### src/rtl/program_loader.sv
// Boot-time program loader: length header + little-endian words from a byte
// stream into instruction memory, holding the core in reset until complete.
module program_loader #(
    parameter int                    ADDR_WIDTH = 32,
    parameter int                    MEM_DEPTH  = 256,
    parameter logic [ADDR_WIDTH-1:0] BASE_ADDR  = '0
) (
    input  logic                  clk,
    input  logic                  reset,
    input  logic                  start,
    input  logic [7:0]            byte_in,
    input  logic                  byte_valid,
    output logic                  byte_ready,
    output logic                  imem_we,
    output logic [ADDR_WIDTH-1:0] imem_addr,
    output logic [31:0]           imem_wdata,
    output logic                  cpu_reset,
    output logic                  done,
    output logic                  error,
    output logic [15:0]           words_loaded
);

    typedef enum logic [2:0] {
        IDLE, LEN_LO, LEN_HI, DATA, WRITE, DONE, ERR
    } state_t;

    state_t                  state_q, state_d;
    logic [15:0]             len_q, len_d;
    logic [1:0]              idx_q, idx_d;
    logic                    byte_ready_q, byte_ready_d;
    logic                    imem_we_q, imem_we_d;
    logic [ADDR_WIDTH-1:0]   imem_addr_q, imem_addr_d;
    logic [31:0]             imem_wdata_q, imem_wdata_d;
    logic                    cpu_reset_q, cpu_reset_d;
    logic                    done_q, done_d;
    logic                    error_q, error_d;
    logic [15:0]             words_loaded_q, words_loaded_d;

    logic                    xfer;
    logic [15:0]             full_len;
    logic [ADDR_WIDTH-1:0]   word_addr;

    assign xfer      = byte_valid && byte_ready_q;
    assign full_len  = {byte_in, len_q[7:0]};
    assign word_addr = BASE_ADDR
                     + ADDR_WIDTH'(32'(words_loaded_q) << 2);

    // Next-state, datapath updates and registered output values
    always_comb begin
        state_d        = state_q;
        len_d          = len_q;
        idx_d          = idx_q;
        imem_addr_d    = imem_addr_q;
        imem_wdata_d   = imem_wdata_q;
        words_loaded_d = words_loaded_q;

        unique case (state_q)
            IDLE, DONE, ERR: begin
                if (start) begin
                    state_d        = LEN_LO;
                    words_loaded_d = '0;
                end
            end
            LEN_LO: begin
                if (xfer) begin
                    len_d[7:0] = byte_in;
                    state_d    = LEN_HI;
                end
            end
            LEN_HI: begin
                if (xfer) begin
                    len_d = full_len;
                    idx_d = '0;
                    if (full_len == 16'd0 || int'(full_len) > MEM_DEPTH)
                        state_d = ERR;
                    else
                        state_d = DATA;
                end
            end
            DATA: begin
                if (xfer) begin
                    imem_wdata_d[{idx_q, 3'b000} +: 8] = byte_in;
                    idx_d = idx_q + 2'd1;
                    if (idx_q == 2'd3) begin
                        state_d     = WRITE;
                        imem_addr_d = word_addr;
                    end
                end
            end
            WRITE: begin
                words_loaded_d = words_loaded_q + 16'd1;
                if (words_loaded_d == len_q)
                    state_d = DONE;
                else
                    state_d = DATA;
            end
            default: state_d = IDLE;
        endcase

        byte_ready_d = (state_d == LEN_LO) || (state_d == LEN_HI)
                    || (state_d == DATA);
        imem_we_d    = (state_d == WRITE);
        done_d       = (state_d == DONE);
        error_d      = (state_d == ERR);
        cpu_reset_d  = (state_d != DONE);
    end

    // State and output registers; async reset parks the core in reset
    always_ff @(posedge clk or negedge reset) begin
        if (!reset) begin
            state_q        <= IDLE;
            len_q          <= '0;
            idx_q          <= '0;
            byte_ready_q   <= 1'b0;
            imem_we_q      <= 1'b0;
            imem_addr_q    <= '0;
            imem_wdata_q   <= '0;
            cpu_reset_q    <= 1'b1;
            done_q         <= 1'b0;
            error_q        <= 1'b0;
            words_loaded_q <= '0;
        end else begin
            state_q        <= state_d;
            len_q          <= len_d;
            idx_q          <= idx_d;
            byte_ready_q   <= byte_ready_d;
            imem_we_q      <= imem_we_d;
            imem_addr_q    <= imem_addr_d;
            imem_wdata_q   <= imem_wdata_d;
            cpu_reset_q    <= cpu_reset_d;
            done_q         <= done_d;
            error_q        <= error_d;
            words_loaded_q <= words_loaded_d;
        end
    end

    assign byte_ready   = byte_ready_q;
    assign imem_we      = imem_we_q;
    assign imem_addr    = imem_addr_q;
    assign imem_wdata   = imem_wdata_q;
    assign cpu_reset    = cpu_reset_q;
    assign done         = done_q;
    assign error        = error_q;
    assign words_loaded = words_loaded_q;

endmodule
### config.mk
export PLATFORM = ihp-sg13g2
export DESIGN_NAME = program_loader
export DESIGN_NICKNAME = d
export VERILOG_FILES = /design/src/rtl/program_loader.sv
export SDC_FILE = /design/constraint.sdc
export NUM_CORES = 1
export LEC_CHECK = 0
export BUFFER_PORTS_ARGS = -buffer_cell sg13g2_buf_2
export CAP_MARGIN = 0
export CORE_MARGIN = 20
export CORE_UTILIZATION = 30
export CTS_CLUSTER_SIZE = 7
export DETAILED_ROUTE_END_ITERATION = 8
export PLACE_DENSITY = 0.45
export SLEW_MARGIN = 5
export SYNTH_ARGS = -nofsm -noshare
export SYNTH_HDL_FRONTEND = slang
export SYNTH_SLANG_ARGS = --single-unit
export TNS_END_PERCENT = 100
### constraint.sdc
create_clock -name clk -period 2.85 [get_ports clk]
set_input_delay 0.1425 -clock clk [delete_from_list [all_inputs] [get_ports clk]]
set_output_delay 0.1425 -clock clk [all_outputs]
set_load 0.1 [all_outputs]
# After elaboration in Yosys (flattened, before gate mapping)
# Index checks and enable logic that the tools add are counted.
# op_classes
n_addsub	3
n_mul	0
n_div	0
n_lt_le_gt_ge	1
n_eq_ne	18
shift	2
muxes	16
bitwise_logic	1
n_reduce_logical	15
# op_table
cell	count
32-bit bitwise mux	1
16-bit case mux with 2 select lines	1
8-bit by 7-bit variable shift with 32-bit output, first input constant	1
8-bit by 7-bit indexed part select with 32-bit output	1
3-bit 2-to-1 mux	7
3-bit == test, second input constant	6
16-bit by 1-bit adder with 16-bit output, second input constant	1
16-bit == test	1
16-bit by 9-bit greater-than comparator with 1-bit output, second input constant	1
16-bit zero test	1
16-bit 2-to-1 mux	1
8-bit case mux with 2 select lines	1
3-bit case mux with 5 select lines	1
3-bit by 2-bit == test with 1-bit output, second input constant	4
3-bit AND reduction	3
8-bit 2-to-1 mux	1
5-bit negation with 7-bit output	1
3-bit by 1-bit == test with 1-bit output, second input constant	2
2-bit inequality test, second input constant	3
2-bit AND reduction	3
2-bit 2-to-1 mux	2
2-bit case mux with 2 select lines	1
2-bit nonzero test	2
3-bit zero test	1
other kinds (7)	9
# totals
register_bits	90
latch_bits	0
ramBits	0
rom_bits	0
in_bits	12
output_inout_bits	85
elab_cells	68
n_memories	0

# Depth between registers and ports, before layout
# Gate-level depths: netlist of run 1.
# depth
word_depth	8
mapped_depth	8
ltp_nobuf	6

# Worst setup path after synthesis of run 1
# Ideal clock, no wire load.
# synth_path
kind	register to register
from	register words_loaded_q[5] (netlist: words_loaded[5])
to	register state_q[1]
setup_ps	119
arrival_ps	1614
required_ps	2731
slack_ps	1117
stages_incl_launch_ff	9
n_path_buf	2
period_less_slack_ps	1733
path_cell_list	dfrbpq_1 > buf_8 > nand4_1 > buf_4 > nor4_2 > nand2_1 > a221oi_1 > nand4_1 > a21o_1
# synth_between
elab_chain_len	4
# synth_rtl
item	line	source
from (decl)	37	logic [15:0] words_loaded_q, words_loaded_d;
from (signal assigned)	133	words_loaded_q <= words_loaded_d;
16-bit by 1-bit adder with 16-bit output	91	words_loaded_d = words_loaded_q + 16'd1;
16-bit == test	92	if (words_loaded_d == len_q)
3-bit 2-to-1 mux	92	
3-bit case mux with 5 select lines	57	unique case (state_q)
via state_d[1]	27	state_t state_q, state_d;
to (signal assigned)	123	state_q <= state_d;
to (decl)	27	
# The timed path passes the listed nets, and every way through them passes these cells.
# A chain may end at the register's enable or synchronous reset.

# Final worst setup path of run 1
# layout_path
from	register state_q[2]
to	register imem_addr_q[15] (netlist: imem_addr[15])
# layout_between
elab_chain_len	2
# layout_rtl
item	line	source
3-bit by 2-bit == test with 1-bit output	57	
3-bit AND reduction (no source line)	n/a	
to (signal assigned)	128	imem_addr_q <= imem_addr_d;
to (decl)	32	logic [ADDR_WIDTH-1:0] imem_addr_q, imem_addr_d;
# Every way passes these cells.

==> impl_metrics.py, run 1 <==
metrics = {
    "status": {
        "outcome": "complete, but fails checks",
        "failed_checks": "fanout limit",
    },
    "placed_design": {
        "dp_cells": 490,
        "place_hpwl_um": 13000,
        "io_buffers": 80,
        "gp_congestion": 0.546,
        "dp_slack_ns": 1.05,
    },
    "grt": {
        "grt_start_max_net_pins": 17,
        "grt_first_pass_wirelength_um": 25300,
        "antenna_found_initial": 0,
        "grt_overflow": 0,
        "grt_pass1_vias": 3455,
        "grt_use_total_pct": 5.51,
    },
    "critical_path": {
        "r2r-end": "imem_addr[15]$_DFFE_PN0P_",
        "end_kind": "flop",
        "arrival_ns": 1.96,
        "crit_start": "state_q[2]$_DFF_PN0_",
        "cp_max_fo": 8,
        "reg2reg_depth": 6,
        "rr_startpoint": "state_q[2]$_DFF_PN0_",
        "endpoint": "imem_addr[15]$_DFFE_PN0P_",
        "required_ns": 3.03,
        "r2r_setup_slack_ns": 1.07,
        "critical_path_class": "flop to flop",
        "cp-start-kind": "flop",
    },
    "logic_synthesis": {
        "syn-cell-area_um2": 7930,
        "avgSynthCellArea_um2": 20.0,
        "yosys_most_used_dff": "dfrbpq_1",
        "netlist_instances": 396,
        "synth-seq-cells": 90,
        "yosys_warnings": 1,
        "ys_types": 32,
        "ys_seq_area_share_pct": 55.6,
    },
    "pwr": {
        "comb_power_share_pct": 32.7,
        "p_per_area_nw_per_um2": 582,
        "power.switching_uw": 1890,
        "max-vdd-ir-drop_mv": 4.42,
        "switching_share_pct": 34.3,
        "clock_power_share_pct": 22.6,
        "leakagePower_uw": 1.07,
        "p_seq_share_pct": 44.7,
        "p_int_uw": 3620,
    },
    "finish": {
        "area_growth_pct": 19.4,
        "n_fill_cell": 1616,
        "instances_no_fill": 513,
        "drive_above_1_share_pct": 19.7,
        "diodes": 0,
        "final_common_cell": "dfrbpq_1",
        "nets": 521,
        "utilization_pct": 36.8,
        "final_cell_mix": "dfrbpq_1 (90), buf_2 (80), mux2_1 (66)",
    },
    "drt": {
        "drc": 0,
        "route.metal3.wl_um": 8500,
        "drtAntennaViolNets": 0,
        "vias": 3166,
        "wirelength_metal2_um": 8120,
        "routedWlPerCell_um": 32.7,
        "drtIter0Drc": 150,
        "dr.pass1.iters": 4,
        "dr_wl_metal4_um": 147,
        "routed_via_density": 6.17,
        "totalWireLength_um": 16800,
    },
    "die": {
        "initial_core_util_pct": 30.8,
        "die_x_um": 203,
        "num_io_pins": 97,
        "core_um2": 25800,
        "dieHeight_um": 203,
        "rows": 42,
        "well_tap_count": 0,
        "die_area_um2": 41100,
    },
    "worst_hold_path": {
        "hold_class": "input pin to asynchronous set/reset pin",
    },
    "timing": {
        "timing.fmax_ghz": 0.562,
        "fin_crit_sh_pct": 62.5,
        "tightest_slew_ns": 0.566,
        "slew_headroom_pct": 77.4,
        "rsz0062_at_grt": "false",
        "fin_crit_ns": 1.78,
        "setup_viol": 0,
        "fin_tns_setup_ns": 0,
        "clock_skew_ns": 0.00410,
        "hold_viol": 0,
        "fin_ws_ns": 1.07,
        "finalMaxSlewViolations": 0,
        "fanout_violations": 1,
        "hold_slack_ns": 0.0684,
    },
    "clock_network": {
        "ctsHoldBuffers": 0,
        "htreeDepth": 4,
        "post_cts_resized": 0,
        "clock_sinks": 90,
        "clk_pin_slew_worst_paths_ns": 0.03,
        "cts_tree": "done",
        "clk_path_buf_depth": 2,
        "cts_root_buf": "buf_8",
        "clock_latency_ns": 0.29,
        "cts_made_buffers": 17,
        "cts_setup_buffers": 0,
    },
    "run": {
        "drv_cap": 0,
    },
}
stage by stage:
stage	area [um2]	power, uW
global placement	8690	4300
CTS	9470	5560
detailed placement	8690	4300
global route	9470	5730
finish	9470	5510
floorplan	8040	3900
critical path: stages (launching register included):
cell and delay, ns:
dfrbpq_1 0.25, inv_1 0.12, nand4_1 0.34, nor2_2 0.20, buf_1 0.28, buf_1 0.26
mux2_1 0.21
worst min-delay path by stage:
stage / start / to / slack (ns) / depth (start not counted)
detailed placement: imem_wdata[9]$_DFFE_PN0P_ / imem_wdata[9]$_DFFE_PN0P_ / 0.31 / 1
global route: reset / imem_wdata[21]$_DFFE_PN0P_ / 0.06 / 1
CTS: reset / imem_wdata[21]$_DFFE_PN0P_ / 0.05 / 1
finish: reset / imem_wdata[13]$_DFFE_PN0P_ / 0.07 / 1
global placement: imem_addr[11]$_DFFE_PN0P_ / imem_addr[11]$_DFFE_PN0P_ / 0.31 / 1
floorplan: reset / byte_ready$_DFF_PN0_ / 0.24 / 0
layout make-up:
cell class | instances | area, um2 | area share [%]
multi-input cells | 258 | 3120 | 33.0
tie cells | 16 | 116 | 1.23
clock buffers | 17 | 749 | 7.91
inverters | 11 | 59.9 | 0.632
flip-flops and latches | 90 | 4410 | 46.6
repair buffers | 115 | 980 | 10.3
clock inverters | 6 | 32.7 | 0.345
power groups by stage:
stage	clock, uW	sequential, uW	combinational (uW)
global placement	0	2490	1810
detailed placement	0	2480	1820
global route	1320	2510	1900
CTS	1270	2470	1820
finish	1250	2460	1800
floorplan	0	3260	648
logic make-up after synthesis:
family          share of synthesized area, %
xor+xnor                                2.56
flops                                   55.6
buf+inv                                 4.96
mux                                     15.1
other cells                           0.0915
simple gates                            13.9
compound gates                          7.82
routing by layer:
metal	share of wire [%]	vias to the layer above	GRT usage [%]
Metal4	0.88	0	0
Metal2	48	1469	12.3
Metal5	0	-	0
Metal3	51	25	9.96
Metal1	-	1672	-
state kept, by name (all words and copies together) (netlist names), 2 cells and up:
signal        cells
state_q           3
words_loaded     16
idx_q             2
imem_wdata       32
len_q            16
imem_addr        16
cells in the mapped netlist (6+ instances only):
cell / instances / area [um2]
buf_1: 31 / 225
nand3_1: 14 / 127
dfrbpq_1: 90 / 4410
nor3_1: 7 / 63.5
nor2b_1: 6 / 54.4
nand2b_1: 8 / 72.6
nor2_1: 22 / 160
o21ai_1: 36 / 327
mux2_1: 66 / 1200
inv_1: 11 / 59.9
a221oi_1: 8 / 116
and3_1: 7 / 88.9
nand4_1: 11 / 120
xnor2_1: 9 / 131
a21oi_1: 13 / 118
nand2_1: 18 / 131
Note: power is estimated with default switching activity, not from simulation.
==> run 2, diff against run 1 <==
- clock period: 2.85 -> 1.84 ns (I/O delays scaled with it)
==> impl_metrics.py, run 2 (synthesis results as in run 1) <==
metrics = {
    "status": {
        "outcome": "complete, but fails checks",
        "failed_checks": "fanout limit",
    },
    "critical_path": {
        "slowest_delay_ns": 0.34,
        "worst-path-buf-inv": 1,
        "cp-start-kind": "flop",
        "critical_path_class": "flop to flop",
        "cp_max_fo": 5,
        "crit_path_top_delay_cell": "nand4_1",
        "end_kind": "flop",
        "required_ns": 2.02,
        "cp_common_cell": "nand4_1",
        "crit_family": "simple AND/OR/NAND/NOR gates",
        "arrival_ns": 1.82,
        "path_cells": "nand4_1, buf_1, or3_1, xnor2_1, a221oi_1, nand4_1, a21o_1",
    },
    "die": {
        "initial_core_util_pct": 30.8,
        "well_tap_count": 0,
        "rows": 42,
        "num_io_pins": 97,
        "dieHeight_um": 203,
        "core_um2": 25800,
        "die_area_um2": 41100,
        "die_x_um": 203,
    },
    "pwr": {
        "comb_power_share_pct": 32.8,
        "power.switching_uw": 2900,
        "p_int_uw": 5620,
        "max-vdd-ir-drop_mv": 16.5,
        "leakagePower_uw": 1.07,
        "switching_share_pct": 34.0,
        "p_per_area_nw_per_um2": 884,
        "p_seq_share_pct": 44.8,
        "clock_power_share_pct": 22.4,
    },
    "timing": {
        "slew_headroom_pct": 82.2,
        "hold_viol": 0,
        "finalMaxSlewViolations": 0,
        "fanout_violations": 1,
        "timing.fmax_ghz": 0.613,
        "fin_crit_sh_pct": 88.7,
        "fin_crit_ns": 1.63,
        "fin_tns_setup_ns": 0,
        "setup_viol": 0,
        "clock_skew_ns": 0.00366,
        "rsz0062_at_grt": "false",
        "tightest_slew_ns": 0.447,
    },
    "clock_network": {
        "clk_path_buf_depth": 2,
        "clk_pin_slew_worst_paths_ns": 0.03,
        "cts_tree": "done",
        "clock_sinks": 90,
        "htreeDepth": 4,
        "clock_latency_ns": 0.30,
        "ctsHoldBuffers": 0,
        "cts_root_buf": "buf_8",
        "cts_made_buffers": 17,
        "post_cts_resized": 0,
    },
    "drt": {
        "drtIter0Drc": 87,
        "dr.pass1.iters": 4,
        "drc": 0,
        "vias": 3236,
        "totalWireLength_um": 16400,
        "drtAntennaViolNets": 0,
        "routedWlPerCell_um": 31.0,
        "routed_via_density": 6.09,
    },
    "finish": {
        "largest_reg_flops": 32,
        "nets": 539,
        "area_growth_pct": 21.5,
        "final_cell_mix": "dfrbpq_1 (90), buf_2 (85), mux2_1 (66)",
        "utilization_pct": 37.4,
        "drive_above_1_share_pct": 20.3,
        "final_common_cell": "dfrbpq_1",
        "n_fill_cell": 1605,
        "instances_no_fill": 531,
        "diodes": 0,
    },
    "placed_design": {
        "dp_cells": 505,
        "io_buffers": 80,
        "gp_congestion": 0.552,
        "place_hpwl_um": 13000,
    },
    "grt": {
        "antenna_found_initial": 0,
        "grt_use_total_pct": 5.55,
        "grt_overflow": 0,
        "grt_pass1_vias": 3548,
        "grt_start_max_net_pins": 17,
        "grt_first_pass_wirelength_um": 25600,
    },
    "run": {
        "drv_cap": 0,
    },
    "worst_hold_path": {
        "hold_class": "input pin to flop",
    },
}
## run 2: cell count changes in the layout (fill, tap and decap cells not counted), sizes merged
| cell | delta |
|---|---|
| buf | +18 |
## run 2: repair_timing
item                                   4_1_cts  5_1_grt
setup buffers                                0        3
endpoints found under the hold margin        0        0
setup endpoints to repair                    0        2
## run 2: worst paths after layout
| kind | start | end | slack (ns) | depth (start not counted) |
|---|---|---|---|---|
| setup / recovery | words_loaded[6]$_DFFE_PN0P_ | state_q[1]$_DFF_PN0_ | 0.21 | 7 |
| hold / removal | byte_in[1] | len_q[1]$_DFFE_PN0P_ | 0.02 | 3 |
| setup reg to reg | words_loaded[6]$_DFFE_PN0P_ | state_q[1]$_DFF_PN0_ | 0.21 | 7 |
| hold reg to reg | imem_wdata[17]$_DFFE_PN0P_ | imem_wdata[17]$_DFFE_PN0P_ | 0.31 | 1 |
| max in group asynchronous | reset | imem_addr[15]$_DFFE_PN0P_ | 1.28 | 4 |
| min in group asynchronous | reset | imem_wdata[17]$_DFFE_PN0P_ | 0.16 | 2 |
## run 2: per-stage QoR
stage | hold slack, ns | setup slack [ns] | power (uW) | cell area, um2
CTS | 0.0170 | 0.162 | 8610 | 9620
global route | 0.0235 | 0.0673 | 8870 | 9640
floorplan | 0.188 | 0.107 | 6050 | 8040
global placement | 0.307 | 0.202 | 6670 | 8830
detailed placement | 0.310 | 0.168 | 6680 | 8830
finish | 0.0181 | 0.208 | 8530 | 9640
## run 2: worst reg2reg max path, stage by stage (launching register included)
cell and delay (ns):
dfrbpq_1 0.21, nand4_1 0.34, buf_1 0.15, or3_1 0.17
xnor2_1 0.11, a221oi_1 0.13, nand4_1 0.23, a21o_1 0.16
## run 2: routing by layer
metal / track usage, % / up-vias / wire length, um
Metal1: - / 1717 / -
Metal2: 12.0 / 1484 / 7790
Metal3: 10.3 / 35 / 8450
Metal4: 0.0322 / 0 / 202
Metal5: 0 / - / 0
## run 2: layout make-up
cell class                      count  area, um2  share of cell area, %
Inverter                           11       59.9                  0.621
Clock buffer                       17        749                   7.77
Timing Repair Buffer              133       1150                   11.9
Multi-Input combinational cell    258       3120                   32.4
Tie cell                           16        116                   1.20
Sequential cell                    90       4410                   45.7
Clock inverter                      6       32.7                  0.339
## run 2: power by group through the flow
stage / clock network (uW) / registers [uW] / logic [uW]
2_1_floorplan: 0 / 5040 / 1000
3_3_place_gp: 0 / 3850 / 2820
3_5_place_dp: 0 / 3850 / 2830
4_1_cts: 1950 / 3840 / 2820
5_1_grt: 2020 / 3890 / 2960
6_report: 1910 / 3820 / 2800
==> run 3, diff against run 2 <==
==> constraint.sdc (replaced) <==
create_clock -name clk -period 1.84 [get_ports clk]
set_input_delay 0.184 -clock clk [delete_from_list [all_inputs] [get_ports clk]]
set_output_delay 0.184 -clock clk [all_outputs]
set_load 0.1 [all_outputs]
==> impl_metrics.py, run 3 (synthesis results as in run 1) <==
metrics = {
    "status": {
        "outcome": "complete, but fails checks",
        "failed_checks": "fanout limit",
    },
    "timing": {
        "finalMaxSlewViolations": 0,
        "fin_crit_ns": 1.64,
        "fin_crit_sh_pct": 89.3,
        "fin_tns_setup_ns": 0,
        "hold_viol": 0,
        "slew_headroom_pct": 82.2,
        "fanout_violations": 1,
        "tightest_slew_ns": 0.447,
        "rsz0062_at_grt": "false",
        "setup_viol": 0,
        "clock_skew_ns": 0.00506,
        "timing.fmax_ghz": 0.609,
    },
    "clock_network": {
        "ctsHoldBuffers": 0,
        "clk_path_buf_depth": 2,
        "cts_made_buffers": 17,
        "post_cts_resized": 0,
        "cts_root_buf": "buf_8",
        "clk_pin_slew_worst_paths_ns": 0.03,
        "clock_latency_ns": 0.30,
        "cts_tree": "done",
        "cts_setup_buffers": 0,
        "htreeDepth": 4,
        "clock_sinks": 90,
    },
    "critical_path": {
        "critical_path_class": "flop to flop",
        "end_kind": "flop",
        "cp-start-kind": "flop",
        "r2r_setup_slack_ns": 0.20,
        "cp_max_fo": 8,
        "reg2reg_depth": 6,
        "rr_startpoint": "words_loaded[2]$_DFFE_PN0P_",
        "required_ns": 2.02,
        "arrival_ns": 1.82,
        "r2r-end": "state_q[1]$_DFF_PN0_",
    },
    "die": {
        "initial_core_util_pct": 30.8,
        "rows": 42,
        "die_x_um": 203,
        "num_io_pins": 97,
        "die_area_um2": 41100,
        "core_um2": 25800,
        "dieHeight_um": 203,
        "well_tap_count": 0,
    },
    "grt": {
        "grt_first_pass_wirelength_um": 25500,
        "antenna_found_initial": 0,
        "grt_overflow": 0,
        "grt_pass1_vias": 3604,
        "grt_use_total_pct": 5.50,
        "grt_start_max_net_pins": 17,
    },
    "worst_hold_path": {
        "holdCritStartpoint": "byte_in[1]",
        "holdPathStages": 3,
        "hold_class": "input pin to flop",
        "min_to": "len_q[1]$_DFFE_PN0P_",
    },
    "drt": {
        "routedWlPerCell_um": 31.3,
        "dr.pass1.iters": 4,
        "dr_wl_metal4_um": 138,
        "vias": 3219,
        "totalWireLength_um": 16500,
        "routed_via_density": 6.09,
        "drtAntennaViolNets": 0,
        "route.metal3.wl_um": 8400,
        "wirelength_metal2_um": 8010,
        "highest_layer": "Metal4",
        "drtIter0Drc": 73,
        "drc": 0,
    },
    "pwr": {
        "leakagePower_uw": 1.07,
        "max-vdd-ir-drop_mv": 11.3,
        "p_per_area_nw_per_um2": 887,
        "total_power_uw": 8530,
    },
    "finish": {
        "final_cell_mix": "dfrbpq_1 (90), buf_2 (83), mux2_1 (66)",
        "nets": 537,
        "drive_above_1_share_pct": 20.0,
        "area_growth_pct": 21.3,
        "diodes": 0,
        "final_common_cell": "dfrbpq_1",
        "largest_reg_flops": 32,
    },
    "placed_design": {
        "place_hpwl_um": 13000,
        "gp_congestion": 0.547,
        "io_buffers": 80,
    },
    "run": {
        "drv_cap": 0,
    },
}
==> run 3: cell types whose count changed in the layout (fill, tap and decap cells not counted) <==
cell and delta:
buf_2 -2
==> run 3: worst max path at each step <==
stage	from	to	slack, ns	cells past startpoint
global placement	words_loaded[2]$_DFFE_PN0P_	state_q[1]$_DFF_PN0_	0.22	6
finish	words_loaded[2]$_DFFE_PN0P_	state_q[1]$_DFF_PN0_	0.20	6
detailed placement	words_loaded[2]$_DFFE_PN0P_	state_q[1]$_DFF_PN0_	0.15	6
global route	words_loaded[2]$_DFFE_PN0P_	cpu_reset$_DFF_PN1_	0.009	6
CTS	words_loaded[2]$_DFFE_PN0P_	state_q[1]$_DFF_PN0_	0.15	6
floorplan	words_loaded[5]$_DFFE_PN0P_	state_q[1]$_DFF_PN0_	0.11	8
==> run 3: power breakdown <==
group / total, uW / internal [uW] / switching [uW]
combinational: 2800 / 799 / 2000
clock: 1910 / 1310 / 597
sequential: 3820 / 3510 / 312
total: 8530 / 5620 / 2910
==> run 3: metal layers <==
layer / vias up / track usage (%)
Metal3: 20 / 10.0
Metal4: 0 / 0
Metal2: 1488 / 12.2
Metal1: 1711 / -
Metal5: - / 0
==> run 3: final cells by class <==
cell class              count  area [um2]
fillers                  1593       16100
flip-flops and latches     90        4410
multi-input cells         258        3120
repair buffers            131        1130
clock buffers              17         749
tie cells                  16         116
inverters                  11        59.9
clock inverters             6        32.7
==> run 3: through the flow <==
step	hold WS (ns)	setup slack (ns)	cells	area, um2	utilization (%)
final	0.118	0.197	529	9620	37.4
after detailed placement	0.310	0.154	506	8840	34.3
after CTS	0.114	0.152	529	9620	37.4
after floorplan	0.280	0.107	411	8040	-
after global routing	0.105	0.00918	529	9620	37.4
after global placement	0.307	0.219	506	8840	34.3
==> run 3: critical path: stages, from the launching register on <==
cell	delay, ns
dfrbpq_1	0.27
nand3_1	0.34
o21ai_1	0.17
nand4_1	0.14
a221oi_1	0.24
nand4_1	0.22
a21o_1	0.16
